File: config.mk
export PLATFORM = asap7
export DESIGN_NAME = dmem_arbiter
export DESIGN_NICKNAME = d
export VERILOG_FILES = /design/src/rtl/dmem_arbiter.sv
export SDC_FILE = /design/constraint.sdc
export NUM_CORES = 1
export LEC_CHECK = 0
export ABC_AREA = 0
export BUFFER_PORTS_ARGS = -buffer_cell BUFx2_ASAP7_75t_R
export CAP_MARGIN = 40
export CORE_AREA = 1.5 1.5 17 17.2
export CORNER = TC
export DETAILED_ROUTE_END_ITERATION = 8
export DIE_AREA = 0 0 18.5 18.7
export PLACE_DENSITY = 0.78
export SYNTH_ARGS = -nofsm -noshare
export SYNTH_HDL_FRONTEND = slang
export SYNTH_SLANG_ARGS = --single-unit
File: constraint.sdc
# times in ps, capacitances in fF
create_clock -name clk -period 280 [get_ports clk]
set_clock_uncertainty 5 [all_clocks]
set_input_delay 28 -clock clk [delete_from_list [all_inputs] [get_ports clk]]
set_output_delay 28 -clock clk [all_outputs]
set_load 0.5 [all_outputs]
File: src/rtl/dmem_arbiter.sv
// dmem_arbiter: two-port arbiter for a single-port word memory, with byte-enable stores done as read-modify-write.
// Optional DMEM_ARB_STATS_EN adds grant and RMW counters.
module dmem_arbiter #(
  parameter bit FIXED_PRIO = 1'b0
) (
  input  logic        clk,
  input  logic        rst,
  input  logic        m0_req,
  input  logic        m0_we,
  input  logic [3:0]  m0_be,
  input  logic [31:0] m0_addr,
  input  logic [31:0] m0_wdata,
  output logic        m0_ack,
  output logic [31:0] m0_rdata,
  input  logic        m1_req,
  input  logic        m1_we,
  input  logic [3:0]  m1_be,
  input  logic [31:0] m1_addr,
  input  logic [31:0] m1_wdata,
  output logic        m1_ack,
  output logic [31:0] m1_rdata,
  output logic        busy,
  output logic        mem_wen,
  output logic        mem_ren,
  output logic [31:0] mem_addr,
  output logic [31:0] mem_data_i,
  input  logic [31:0] mem_data_o
`ifdef DMEM_ARB_STATS_EN
  ,
  output logic [31:0] stat_gnt0,
  output logic [31:0] stat_gnt1,
  output logic [31:0] stat_rmw
`endif
);
  typedef enum logic [1:0] {IDLE, RMW_RD, ACCESS, RESP} state_t;
  state_t state;
  logic port, we_q, last_grant, gnt, g1, we_sel, unused_lsb;
  logic [3:0] be_q, be_sel;
  logic [29:0] word_q;
  logic [31:0] wdata_q, old_word, merged;
  assign gnt = m0_req | m1_req;
  // m1 wins when alone, or on a round-robin tie after m0 was last served
  assign g1 = m1_req & (~m0_req | (!FIXED_PRIO & !last_grant));
  assign we_sel = g1 ? m1_we : m0_we;
  assign be_sel = g1 ? m1_be : m0_be;
  assign unused_lsb = ^{m0_addr[1:0], m1_addr[1:0]};
  always_comb begin
    merged = old_word;
    for (int i = 0; i < 4; i++)
      if (be_q[i]) merged[8*i+:8] = wdata_q[8*i+:8];
  end
  // memory strobes depend only on state and latched fields, so they are stable across negedge
  assign busy = state != IDLE;
  assign mem_ren = state == RMW_RD || (state == ACCESS && !we_q);
  assign mem_wen = state == ACCESS && we_q;
  assign mem_addr = {word_q, 2'b00};
  assign mem_data_i = mem_wen ? merged : '0;
  always_ff @(posedge clk) begin
    if (rst) begin
      state <= IDLE;
      port <= 1'b0;
      we_q <= 1'b0;
      be_q <= '0;
      word_q <= '0;
      wdata_q <= '0;
      old_word <= '0;
      last_grant <= 1'b1;
      m0_ack <= 1'b0;
      m1_ack <= 1'b0;
      m0_rdata <= '0;
      m1_rdata <= '0;
`ifdef DMEM_ARB_STATS_EN
      stat_gnt0 <= '0;
      stat_gnt1 <= '0;
      stat_rmw <= '0;
`endif
    end else begin
      case (state)
        IDLE: if (gnt) begin
          port <= g1;
          last_grant <= g1;
          we_q <= we_sel;
          be_q <= be_sel;
          word_q <= g1 ? m1_addr[31:2] : m0_addr[31:2];
          wdata_q <= g1 ? m1_wdata : m0_wdata;
`ifdef DMEM_ARB_STATS_EN
          if (g1) stat_gnt1 <= stat_gnt1 + 32'd1;
          else stat_gnt0 <= stat_gnt0 + 32'd1;
          if (we_sel && be_sel != 4'h0 && be_sel != 4'hF) stat_rmw <= stat_rmw + 32'd1;
`endif
          if (!we_sel || be_sel == 4'hF) state <= ACCESS;
          else if (be_sel == 4'h0) begin
            state <= RESP;
            m0_ack <= !g1;
            m1_ack <= g1;
          end else state <= RMW_RD;
        end
        RMW_RD: begin
          old_word <= mem_data_o;
          state <= ACCESS;
        end
        ACCESS: begin
          state <= RESP;
          m0_ack <= !port;
          m1_ack <= port;
          m0_rdata <= (!port && !we_q) ? mem_data_o : '0;
          m1_rdata <= (port && !we_q) ? mem_data_o : '0;
        end
        default: begin
          state <= IDLE;
          m0_ack <= 1'b0;
          m1_ack <= 1'b0;
          m0_rdata <= '0;
          m1_rdata <= '0;
        end
      endcase
    end
  end
endmodule

Yosys cells after proc, flatten, opt, wreduce, memory -nomap -nowiden
Cells that the tools add are included.
{"block": "word_totals", "register_bits": 169, "word_cells": 65}
{"block": "op_classes", "n_eq_ne": 6, "n_mux": 25, "bitwise_logic": 5, "n_reduce_logical": 17}
{"operator": "32-bit two-way mux", "count": 4}
{"operator": "32-bit case mux with 2 select lines", "count": 2}
{"operator": "8-bit two-way mux", "count": 4}
{"operator": "30-bit two-way mux", "count": 1}
{"operator": "1-bit two-way mux", "count": 7}
{"operator": "2-bit two-way mux", "count": 3}
{"operator": "2-bit inequality test (second input constant)", "count": 3}
{"operator": "1-bit case mux with 3 select lines", "count": 2}
{"operator": "2-bit case mux with 3 select lines", "count": 1}
{"operator": "1-bit zero test", "count": 5}
{"operator": "4-bit == test (second input constant)", "count": 1}
{"operator": "1-bit logical AND", "count": 4}
{"operator": "4-bit zero test", "count": 1}
{"operator": "4-bit two-way mux", "count": 1}
{"operator": "4-bit AND reduction", "count": 1}
{"operator": "2-bit by 1-bit == test with 1-bit output (second input constant)", "count": 1}
{"operator": "2-bit == test (second input constant)", "count": 1}
{"operator": "2-bit zero test", "count": 1}
{"operator": "1-bit logical OR", "count": 2}
{"operator": "1-bit inverter", "count": 2}
{"operator": "1-bit OR", "count": 2}
{"operator": "2-bit AND reduction", "count": 1}
{"operator": "2-bit nonzero test", "count": 1}
{"operator": "2-bit OR reduction", "count": 1}
{"operator": "1-bit bitwise AND", "count": 1}

Longest topological paths before layout
Gate-level depths: netlist of run 1.
{"block": "logic_depth", "word_depth": 9, "depth_mapped": 7, "ltp_nobuf": 6}

Worst setup path after synthesis of run 1
Ideal clock, no wire load.
{"block": "synth_timing", "path_type": "reg-to-reg", "from": "reg last_grant", "to": "reg m0_ack", "setup_time_ps": 20.9, "arrival_ps": 216.4, "required_ps": 254.1, "slack_ps": 37.8, "stages_incl_launch_ff": 7, "period_less_slack_ps": 242.2, "path_cell_list": "DFFHQNx1 INVx2 AO21x2 AO21x1 AND5x2 OR4x1 OAI21x1"}
{"block": "synth_via", "elab_chain_cells": 8}
{"element": "from (decl)", "line_no": "37", "rtl": "logic port, we_q, last_grant, gnt, g1, we_sel, unused_lsb;"}
{"element": "from (signal assigned)", "line_no": "81", "rtl": "last_grant <= g1;"}
{"element": "1-bit zero test (*)", "line_no": "43", "rtl": "assign g1 = m1_req & (~m0_req | (!FIXED_PRIO & !last_grant));"}
{"element": "1-bit OR (*)", "line_no": "43"}
{"element": "1-bit bitwise AND (*)", "line_no": "43"}
{"element": "4-bit two-way mux (tied with other cells)", "line_no": "45", "rtl": "assign be_sel = g1 ? m1_be : m0_be;"}
{"element": "4-bit == test (tied with other cells)", "line_no": "91", "rtl": "if (!we_sel || be_sel == 4'hF) state <= ACCESS;"}
{"element": "1-bit logical OR / 1-bit two-way mux (equally long branches)", "line_no": "91"}
{"element": "2-bit inequality test (no line) / 1-bit two-way mux (equally long branches)"}
{"element": "4-bit AND reduction (no line) / 1-bit case mux with 3 select lines (equally long branches)"}
{"element": "to (signal assigned)", "line_no": "94", "rtl": "m0_ack <= !g1;"}
{"element": "to (signal assigned)", "line_no": "104", "rtl": "m0_ack <= !port;"}
{"element": "to (decl)", "line_no": "13", "rtl": "output logic m0_ack,"}
Every way passes the cells marked *; elsewhere a longest branch is shown, timed or not. The select of a mux whose other input is x is not followed.
A chain may end at the register's enable or synchronous reset.

Final worst setup path of run 1
{"block": "layout_timing", "from": "reg state[1]", "to": "out mem_data_i[7]"}
{"block": "layout_via", "elab_chain_cells": 3}
{"element": "from (decl)", "line_no": "36", "rtl": "state_t state;"}
{"element": "from (signal assigned)", "line_no": "60", "rtl": "state <= IDLE;"}
{"element": "from (signal assigned)", "line_no": "91"}
{"element": "from (signal assigned)", "line_no": "93", "rtl": "state <= RESP;"}
{"element": "2-bit == test", "line_no": "55", "rtl": "assign mem_wen = state == ACCESS && we_q;"}
{"element": "1-bit logical AND", "line_no": "55"}
{"element": "32-bit two-way mux", "line_no": "57", "rtl": "assign mem_data_i = mem_wen ? merged : '0;"}
{"element": "to (decl)", "line_no": "26", "rtl": "output logic [31:0] mem_data_i,"}
Every way passes these cells.

==> results of run 1 <==
-- state kept, by name (all words and copies together), names as in the netlist, 2 cells and up --
signal / cells
m0_rdata: 32
m1_rdata: 32
old_word: 32
wdata_q: 32
word_q: 30
be_q: 4
state: 2
-- logic make-up (layout without fill, tap and decap cells) --
| family | after synthesis | in the layout | share of synthesized area (%) |
|---|---|---|---|
| DFF | 169 | 169 | 41.6 |
| AOI/OAI and AO/OA | 343 | 343 | 30.6 |
| other | 1 | 2 | 0.0370 |
| and+or+nand+nor | 218 | 218 | 16.4 |
| buffers and inverters | 231 | 651 | 11.2 |
-- per-layer routing --
| layer | GRT usage, % | vias up | share of wire [%] |
|---|---|---|---|
| M5 | 4.76 | 2 | 7.2 |
| M2 | 22.7 | 5540 | 33 |
| M3 | 22.5 | 812 | 48 |
| M6 | 0 | 0 | 0.060 |
| M7 | 0 | - | 0 |
| M4 | 4.31 | 196 | 11 |
| M1 | - | 4108 | - |
-- worst paths after layout --
| kind | from | endpoint | slack (ps) | cells after the start |
|---|---|---|---|---|
| max | state[1] | mem_data_i[7] | -34 | 5 |
| max reg2reg | state[0] | wdata_q[8] | 6 | 5 |
| min | rst | m0_ack | 2 | 5 |
| min reg2reg | m0_ack | m0_ack | 61 | 2 |
-- metrics by stage --
step | std cells | TNS [ps] | cell area [sq um] | setup WS [ps] | total power, mW
after floorplan | 963 | 0 | 118 | 37.8 | 1.28
after global placement | 1310 | 0 | 139 | 24.1 | 1.39
after detailed placement | 1310 | 0 | 139 | 20.5 | 1.40
after CTS | 1482 | -894 | 158 | -30.0 | 2.12
after global routing | 1497 | -1338 | 159 | -43.3 | 2.18
final | 1497 | -1001 | 159 | -34.0 | 2.12
-- cells in the final DEF (no fill, tap or decap), types with 4 or more instances in the layout --
| cell type | netlist | final |
|---|---|---|
| INVx1 | 134 | 132 |
| AO21x1 | 132 | 132 |
| INVx2 | 4 | 4 |
| AO32x1 | 65 | 65 |
| OA211x2 | 134 | 134 |
| BUFx3 | 14 | 47 |
| DFFHQNx1 | 169 | 167 |
| AND2x2 | 132 | 132 |
| OA21x2 | 4 | 4 |
| BUFx12f | 0 | 4 |
| NAND2x1 | 69 | 69 |
| BUFx6f | 3 | 9 |
| BUFx2 | 76 | 419 |
| BUFx10 | 0 | 19 |
-- power by group through the flow --
stage | combinational (mW) | sequential, mW | clock, mW
finish | 0.561 | 0.864 | 0.696
global placement | 0.503 | 0.892 | 0
CTS | 0.555 | 0.866 | 0.699
detailed placement | 0.507 | 0.892 | 0
global route | 0.588 | 0.867 | 0.722
floorplan | 0.397 | 0.884 | 0
-- critical path, stage by stage (launching register included) --
cell and delay [ps]:
DFFHQNx2 64, INVx3 12, AND3x4 30, BUFx12f 21
OA211x2 39, BUFx2 21
-- timing repair --
action | CTS | global route
endpoints found under the hold margin | 167 | 13
setup endpoints to repair | 35 | 89
resized for setup | 46 | 3
setup buffers | 2 | 0
cloned | 2 | 0
hold buffers | 136 | 15
-- layout make-up --
cell class,count,area (sq um)
fillers,1149,78.6
multi-input cells,561,55.8
flip-flops and latches,169,49.3
repair buffers,481,37.3
inverters,138,6.15
clock buffers,21,4.65
well taps,114,3.32
clock inverters,11,2.39
tie cells,2,0.0875
==> out/results.tsv, run 1 <==
stage	metric	value	unit
timing	FMAX	3.18	GHz
grt	number of global-route vias before repair	9761	
synth	ys flop type	DFFHQNx1	
routing	DR WL M4	378	microns
synth	Mean Syn Cell Area	0.123	sq um
clock_tree	clock buffer count from CTS	17	
grt	largest net degree at the start of global routing	71	
floorplanning	die area	346	sq um
outcome	outcome	complete, but fails checks	
timing	count of pins over their slew limit	0	
floorplanning	Die W	18.5	microns
routing	routed len/inst	2.23	microns
routing	Vias/cell	7.12	
timing	final hold vios	0	
synth	Synth top area share	41.6	%
routing	Residual DRC	0	
clock_tree	CTS clk-pin slew, worst paths	18	ps
timing	RSZ-0062 raised after global routing	true	
synth	area leader, netlist	DFFHQNx1	
clock_tree	CTS tree	built	
critical_path	critical path class	flip-flop to primary output	
critical_path	endpoint class of the critical path	primary output	
pwr	Static Leak	153	nW
timing	fin crit share	112	%
critical_path	Worst Path Max Fanout	17	
finish	area delta synth->final	34.4	%
grt	gr usage total	11.1	%
synth	Synth area leaders	DFFHQNx1, OA211x2, AND2x2	
finish	utilization after layout	66.9	%
routing	M3 WL post-DR	1600	microns
grt	first-pass GRT wire length	4950	microns
routing	post-route ant nets	0	
synth	asr flop ratio synth	0	%
synth	top-count cell post-synth	DFFHQNx1	
timing	Final setup viols	35	
pwr	pwr dens	13300	nW/um^2
synth	sequential fraction of the synthesis area	41.6	%
job	Max-cap violations	0	
pwr	Psw	0.608	mW
timing	final worst slack	-34.0	ps
finish	share of layout cells above drive strength 1	57.9	%
routing	Iter 0 DRT Violations	277	
timing	hold slack	2.10	ps
synth	synthesized flop and latch total	169	
timing	min Tclk post-route	314	ps
finish	layout net count	1544	
worst_hold_path	Hold Crit Class	primary input to flip-flop	
pwr	VDD IR max	6.25	mV
floorplanning	IO Pins	307	
critical_path	startpoint types	flip-flop	
floorplanning	Die Ht	18.7	microns
clock_tree	Sink Count	169	
pwr	Clk pwr share	32.8	%
synth	Synth top cells by count	DFFHQNx1, INVx1, OA211x2	
synth	synth warn	1	
synth	post-synth cell types	27	
routing	Routed Wire Length	3330	microns
placement	Final Wtd Congestion	0.546	
placement	PortBufs	300	
synth	Synth Instances	962	
floorplanning	Core ar.	238	sq um
pwr	Combinational Power Share	26.5	%
outcome	failing checks	setup timing	
critical_path	Data required, critical path	247	ps
timing	Rel. slew slack	67.8	%
routing	Detailed Routing Iterations Pass 1	4	
floorplanning	num rows	57	
routing	M2 WL	1110	microns
clock_tree	Clk Latency, worst-skew pair	88	ps
pwr	sw frac	28.6	%
timing	Worst Max-Slew Pin Slew	103	ps
floorplanning	initial core utilization	49.8	%
routing	vias	10700	
placement	dpl hpwl	2290	microns
clock_tree	CTS root buf	BUFx4	
synth	post-synthesis cell area	118	sq um
finish	diode count	0	
grt	total grt overflow	0	
clock_tree	maximum clock insertion buffer count	2	
critical_path	Worst EP arrival	281	ps
pwr	total internal power	1.51	mW
clock_tree	H-Tree Depth	4	
pwr	Sequential Power Share	40.7	%
(Power assumes the default switching activity.)
==> run 2: changes to the inputs <==
CORE_AREA = 1.5 1.5 18 18.2   (was 1.5 1.5 17 17.2)
DIE_AREA = 0 0 19.5 19.7   (was 0 0 18.5 18.7)
PLACE_DENSITY = 0.73   (was 0.78)
clock period = 260 ps   (was 280 ps; I/O delays follow)
==> run 2 against run 1 <==
Effect of this change: the flow still finishes with violations (setup timing); first-iteration DRC count increased by 1.1%; global-route usage decreased by 0.53 points; combinational power increased by 16%; total power increased by 9.8%; final area increased by 6.0%; highest routed layer is now M7; critical path depth unchanged; critical endpoint is now mem_data_i[15].
==> out/results.tsv, run 2 (synthesis gave the netlist of run 1 again) <==
stage	metric	value	unit
outcome	outcome	complete, but fails checks	
outcome	failing checks	setup timing	
routing	M2 WL	1200	microns
job	Max-cap violations	0	
pwr	VDD IR max	6.92	mV
clock_tree	H-Tree Depth	4	
timing	final hold vios	0	
timing	fin crit share	118	%
critical_path	critical path class	flip-flop to primary output	
clock_tree	CTS root buf	BUFx4	
clock_tree	Sink Count	169	
timing	RSZ-0062 raised after global routing	true	
grt	total grt overflow	0	
timing	FMAX	3.27	GHz
placement	dpl hpwl	2350	microns
placement	dpl cells	1320	
finish	layout net count	1647	
critical_path	Data required, critical path	229	ps
finish	non-filler cells, final	1608	
pwr	Static Leak	163	nW
timing	count of pins over their slew limit	0	
routing	vias	11200	
critical_path	Critical-path top delay cell	DFFHQNx2	
timing	Final setup viols	79	
placement	Place WS	7.42	ps
critical_path	endpoint class of the critical path	primary output	
routing	Vias/cell	6.94	
routing	Iter 0 DRT Violations	280	
grt	first-pass GRT wire length	5250	microns
critical_path	critical path depth in cells	5	
routing	M3 WL post-DR	1780	microns
routing	routed len/inst	2.24	microns
placement	Final Wtd Congestion	0.535	
finish	commonest non-fill, non-tap cell in the layout	BUFx2	
critical_path	Worst EP arrival	275	ps
critical_path	max incr delay on CP	63	ps
timing	final worst slack	-45.6	ps
floorplanning	Die W	19.5	microns
clock_tree	clock buffer count from CTS	17	
critical_path	crit-path cells	INVx3 -> AND3x4 -> BUFx12f -> OA211x2 -> BUFx3	
finish	share of layout cells above drive strength 1	60.8	%
timing	Worst Max-Slew Pin Slew	143	ps
worst_hold_path	Worst Hold Path Cells	4	
worst_hold_path	Hold Crit Class	primary input to flip-flop	
floorplanning	IO Pins	307	
routing	DR WL M4	389	microns
clock_tree	maximum clock insertion buffer count	2	
floorplanning	num rows	61	
timing	Rel. slew slack	55.2	%
critical_path	CP delay by family, top	flip-flops	
pwr	pwr dens	13800	nW/um^2
finish	most frequent cells in the layout	BUFx2, DFFHQNx1, OA211x2, INVx1, AO21x1	
critical_path	Worst Path Max Fanout	16	
placement	PortBufs	300	
floorplanning	Core ar.	271	sq um
timing	hold slack	3.30	ps
routing	Detailed Routing Iterations Pass 1	4	
finish	diode count	0	
floorplanning	die area	384	sq um
critical_path	reg2reg path depth	5	
floorplanning	Die Ht	19.7	microns
grt	largest net degree at the start of global routing	71	
critical_path	startpoint types	flip-flop	
routing	Residual DRC	0	
grt	gr usage total	10.6	%
finish	area delta synth->final	42.5	%
clock_tree	Clk Latency, worst-skew pair	88	ps
critical_path	Worst Path Buf+Inv	3	
clock_tree	CTS tree	built	
floorplanning	initial core utilization	43.6	%
timing	min Tclk post-route	306	ps
grt	number of global-route vias before repair	10200	
clock_tree	CTS clk-pin slew, worst paths	21	ps
routing	post-route ant nets	0	
routing	Routed Wire Length	3600	microns
routing	DR top layer	M7	
run 2: cell types whose count changed in the layout (fill, tap and decap cells not counted), sizes merged:
cell	previous run	this run
BUF	502	602
CKINVDC	5	8
run 2: final timing paths:
check	start	to	slack [ps]
worst min-delay path	m0_wdata[25]	wdata_q[25]	3
worst max register to register	state[1]	wdata_q[6]	-27
worst min register to register	m0_ack	m0_ack	62
worst max-delay path	state[1]	mem_data_i[15]	-46
run 2: timing repair:
item                                   CTS  global route
endpoints found under the hold margin  167            43
setup endpoints to repair               35            87
setup buffers                            4             2
hold buffers                           199            49
gates cloned                             1             1
gates resized for setup                 46             9
pin swaps                                0             7
run 2: where the power goes:
part / leakage [nW] / internal [mW] / switching [mW]
Combinational: 116 / 0.360 / 0.291
Clock: 8.75 / 0.362 / 0.390
Sequential: 37.9 / 0.893 / 0.0350
run 2: area by class of cell:
cell class                      instances  area, sq um
Clock buffer                           18         3.81
Clock inverter                         14         3.66
Fill cell                            1312          103
Inverter                              138         6.15
Multi-Input combinational cell        561         56.1
Sequential cell                       169         49.3
Tap cell                              122         3.56
Tie cell                                2       0.0875
Timing Repair Buffer                  584         46.0
run 2: layer usage:
metal / track usage [%] / vias up
M1: - / 4314
M2: 21.3 / 5788
M3: 22.1 / 847
M4: 4.18 / 207
M5: 3.97 / 6
M6: 0 / 4
M7: 0 / -
run 2: worst reg2reg max path: cells and delay by family, from the launching register on:
kind / cells / stage delay [ps]
buffers and inverters: 2 / 57
AND/OR/NAND/NOR: 1 / 26
flip-flops: 1 / 66
AO/OA/AOI/OAI: 2 / 122
run 2: through the flow:
step           area, sq um  util [%]  total power, mW  TNS (ps)
3_3_place_gp           141      51.8             1.51         0
6_report               169      62.2             2.33     -2193
3_5_place_dp           141      51.8             1.52         0
2_1_floorplan          118         -             1.38         0
4_1_cts                164      60.5             2.31     -1440
5_1_grt                169      62.2             2.39     -2287
==> run 3: changes to the inputs <==
CTS_BUF_LIST = BUFx8_ASAP7_75t_R   (was default)
==> run 3 against run 2 <==
Effect of this change: the run still ends with setup timing unresolved; cell count shrank 13%; wire length decreased by 8.9%; via count shrank 11%; register-to-register slack gained 12 ps; die area did not move; clock power fell by 13%; sequential share of layout area increased by 2.6 points; combinational power down 6.9%; worst hold slack worse by 0.52 ps; final area is 8.1% lower; core utilization decreased by 5.1 points; critical path type unchanged; largest power group unchanged.
==> out/results.tsv, run 3 (synthesis gave the netlist of run 1 again) <==
stage	metric	value	unit
outcome	outcome	complete, but fails checks	
outcome	failing checks	setup timing	
clock_tree	maximum clock insertion buffer count	2	
pwr	VDD IR max	5.75	mV
pwr	pwr dens	14100	nW/um^2
routing	Detailed Routing Iterations Pass 1	3	
routing	vias	9977	
timing	hold slack	2.79	ps
routing	post-route ant nets	0	
clock_tree	CTS clk-pin slew, worst paths	22	ps
job	Max-cap violations	0	
placement	dpl cells	1320	
grt	number of global-route vias before repair	9192	
routing	Iter 0 DRT Violations	338	
critical_path	worst setup path endpoint	mem_data_i[7]	
grt	largest net degree at the start of global routing	71	
finish	fillers	1440	
floorplanning	Die Ht	19.7	microns
routing	routed len/inst	2.34	microns
grt	gr usage total	9.77	%
critical_path	max incr delay on CP	64	ps
timing	FMAX	3.52	GHz
routing	Vias/cell	7.11	
pwr	Total Power	2.19	mW
floorplanning	Die W	19.5	microns
critical_path	crit-path cells	INVx3 -> AND3x4 -> BUFx12f -> OA211x2 -> BUFx2	
finish	commonest non-fill, non-tap cell in the layout	BUFx2	
timing	Worst Max-Slew Pin Slew	119	ps
timing	fin crit share	109	%
critical_path	Critical-path top delay cell	DFFHQNx2	
placement	Post-DP Area	141	sq um
critical_path	reg2reg path depth	5	
critical_path	Critical Path Source	state[1]	
worst_hold_path	Hold Crit Class	primary input to flip-flop	
clock_tree	CTS root buf	BUFx8	
clock_tree	Sink Count	169	
finish	area delta synth->final	30.9	%
finish	share of layout cells above drive strength 1	54.6	%
timing	count of pins over their slew limit	0	
placement	PortBufs	300	
finish	final instance area	155	sq um
floorplanning	die area	384	sq um
finish	utilization after layout	57.1	%
critical_path	startpoint types	flip-flop	
timing	final hold vios	0	
grt	first-pass GRT wire length	4840	microns
clock_tree	H-Tree Depth	4	
floorplanning	initial core utilization	43.6	%
grt	total grt overflow	0	
pwr	Static Leak	151	nW
finish	layout net count	1443	
critical_path	worst r2r src	last_grant	
finish	diode count	0	
routing	Routed Wire Length	3280	microns
placement	dpl hpwl	2350	microns
critical_path	endpoint class of the critical path	primary output	
placement	Final Wtd Congestion	0.535	
finish	non-filler cells, final	1404	
critical_path	Worst EP arrival	253	ps
clock_tree	Clk Latency, worst-skew pair	66	ps
critical_path	Data required, critical path	229	ps
floorplanning	num rows	61	
critical_path	Worst Path Max Fanout	17	
critical_path	flop2flop setup slack	-15	ps
clock_tree	CTS tree	built	
clock_tree	clock buffer count from CTS	17	
critical_path	critical path class	flip-flop to primary output	
timing	min Tclk post-route	284	ps
floorplanning	Core ar.	271	sq um
timing	final worst slack	-23.9	ps
timing	Final setup viols	65	
placement	Place WS	7.42	ps
floorplanning	IO Pins	307	
timing	setup_tns	-920	ps
critical_path	R2R Path End	wdata_q[7]	
routing	Residual DRC	0	
timing	Rel. slew slack	62.9	%
timing	RSZ-0062 raised after global routing	true	
finish	most frequent cells in the layout	BUFx2, DFFHQNx1, OA211x2, INVx1, AO21x1	
[run 3: changes by cell type in the layout (fill, tap and decap cells not counted)]
| cell | delta |
|---|---|
| BUFx2 | -208 |
| AND2x2 | -19 |
| AND2x4 | +19 |
| BUFx10 | -17 |
| BUFx8 | +17 |
| BUFx12f | +2 |
| BUFx16f | +2 |
| BUFx24 | -1 |
| BUFx4 | -1 |
| BUFx4f | +1 |
| INVx4 | +1 |
[run 3: where the power goes]
part / internal, mW / total, mW / switching [mW]
clock network: 0.280 / 0.655 / 0.375
logic: 0.329 / 0.606 / 0.277
registers: 0.891 / 0.926 / 0.0348
[run 3: critical path, delay by kind of cell, from the launching register on]
kind / cells / cell delay, ps
buffers and inverters: 3 / 51
AOI/OAI and AO/OA: 1 / 38
DFF: 1 / 64
and+or+nand+nor: 1 / 31
[run 3: routing by layer]
layer | share of wire (%) | routed length [microns] | up-vias | global-route usage [%]
M1 | - | - | 3906 | -
M2 | 36 | 1170 | 5155 | 20.1
M3 | 47 | 1530 | 714 | 19.4
M4 | 11 | 365 | 202 | 4.44
M5 | 6.7 | 221 | 0 | 3.86
M6 | 0 | 0 | 0 | 0
M7 | 0 | 0 | - | 0
[run 3: how the worst min path moves through the flow]
stage | from | cells past startpoint | slack, ps | endpoint
3_5_place_dp | rst | 2 | 58 | last_grant
6_report | rst | 3 | 3 | last_grant
5_1_grt | m0_addr[24] | 3 | 0.1 | word_q[22]
3_3_place_gp | rst | 2 | 59 | last_grant
2_1_floorplan | rst | 1 | 31 | last_grant
4_1_cts | m0_addr[21] | 3 | 0.1 | word_q[19]
[run 3: cell type report]
class                   count  area, sq um  share of cell area, %
repair buffers            380         31.9                   20.6
multi-input cells         561         57.2                   36.9
clock buffers              17         2.97                   1.92
inverters                 138         6.15                   3.97
well taps                 122         3.56                   2.30
clock inverters            15         3.75                   2.42
tie cells                   2       0.0875                 0.0565
flip-flops and latches    169         49.3                   31.8
[run 3: repair_timing]
item | in CTS | in global routing
pin swaps | 0 | 11
cloned | 1 | 4
setup buffers | 4 | 3
gates resized for setup | 44 | 33
setup endpoints to repair | 35 | 95
hold buffers | 33 | 7
endpoints found under the hold margin | 96 | 7
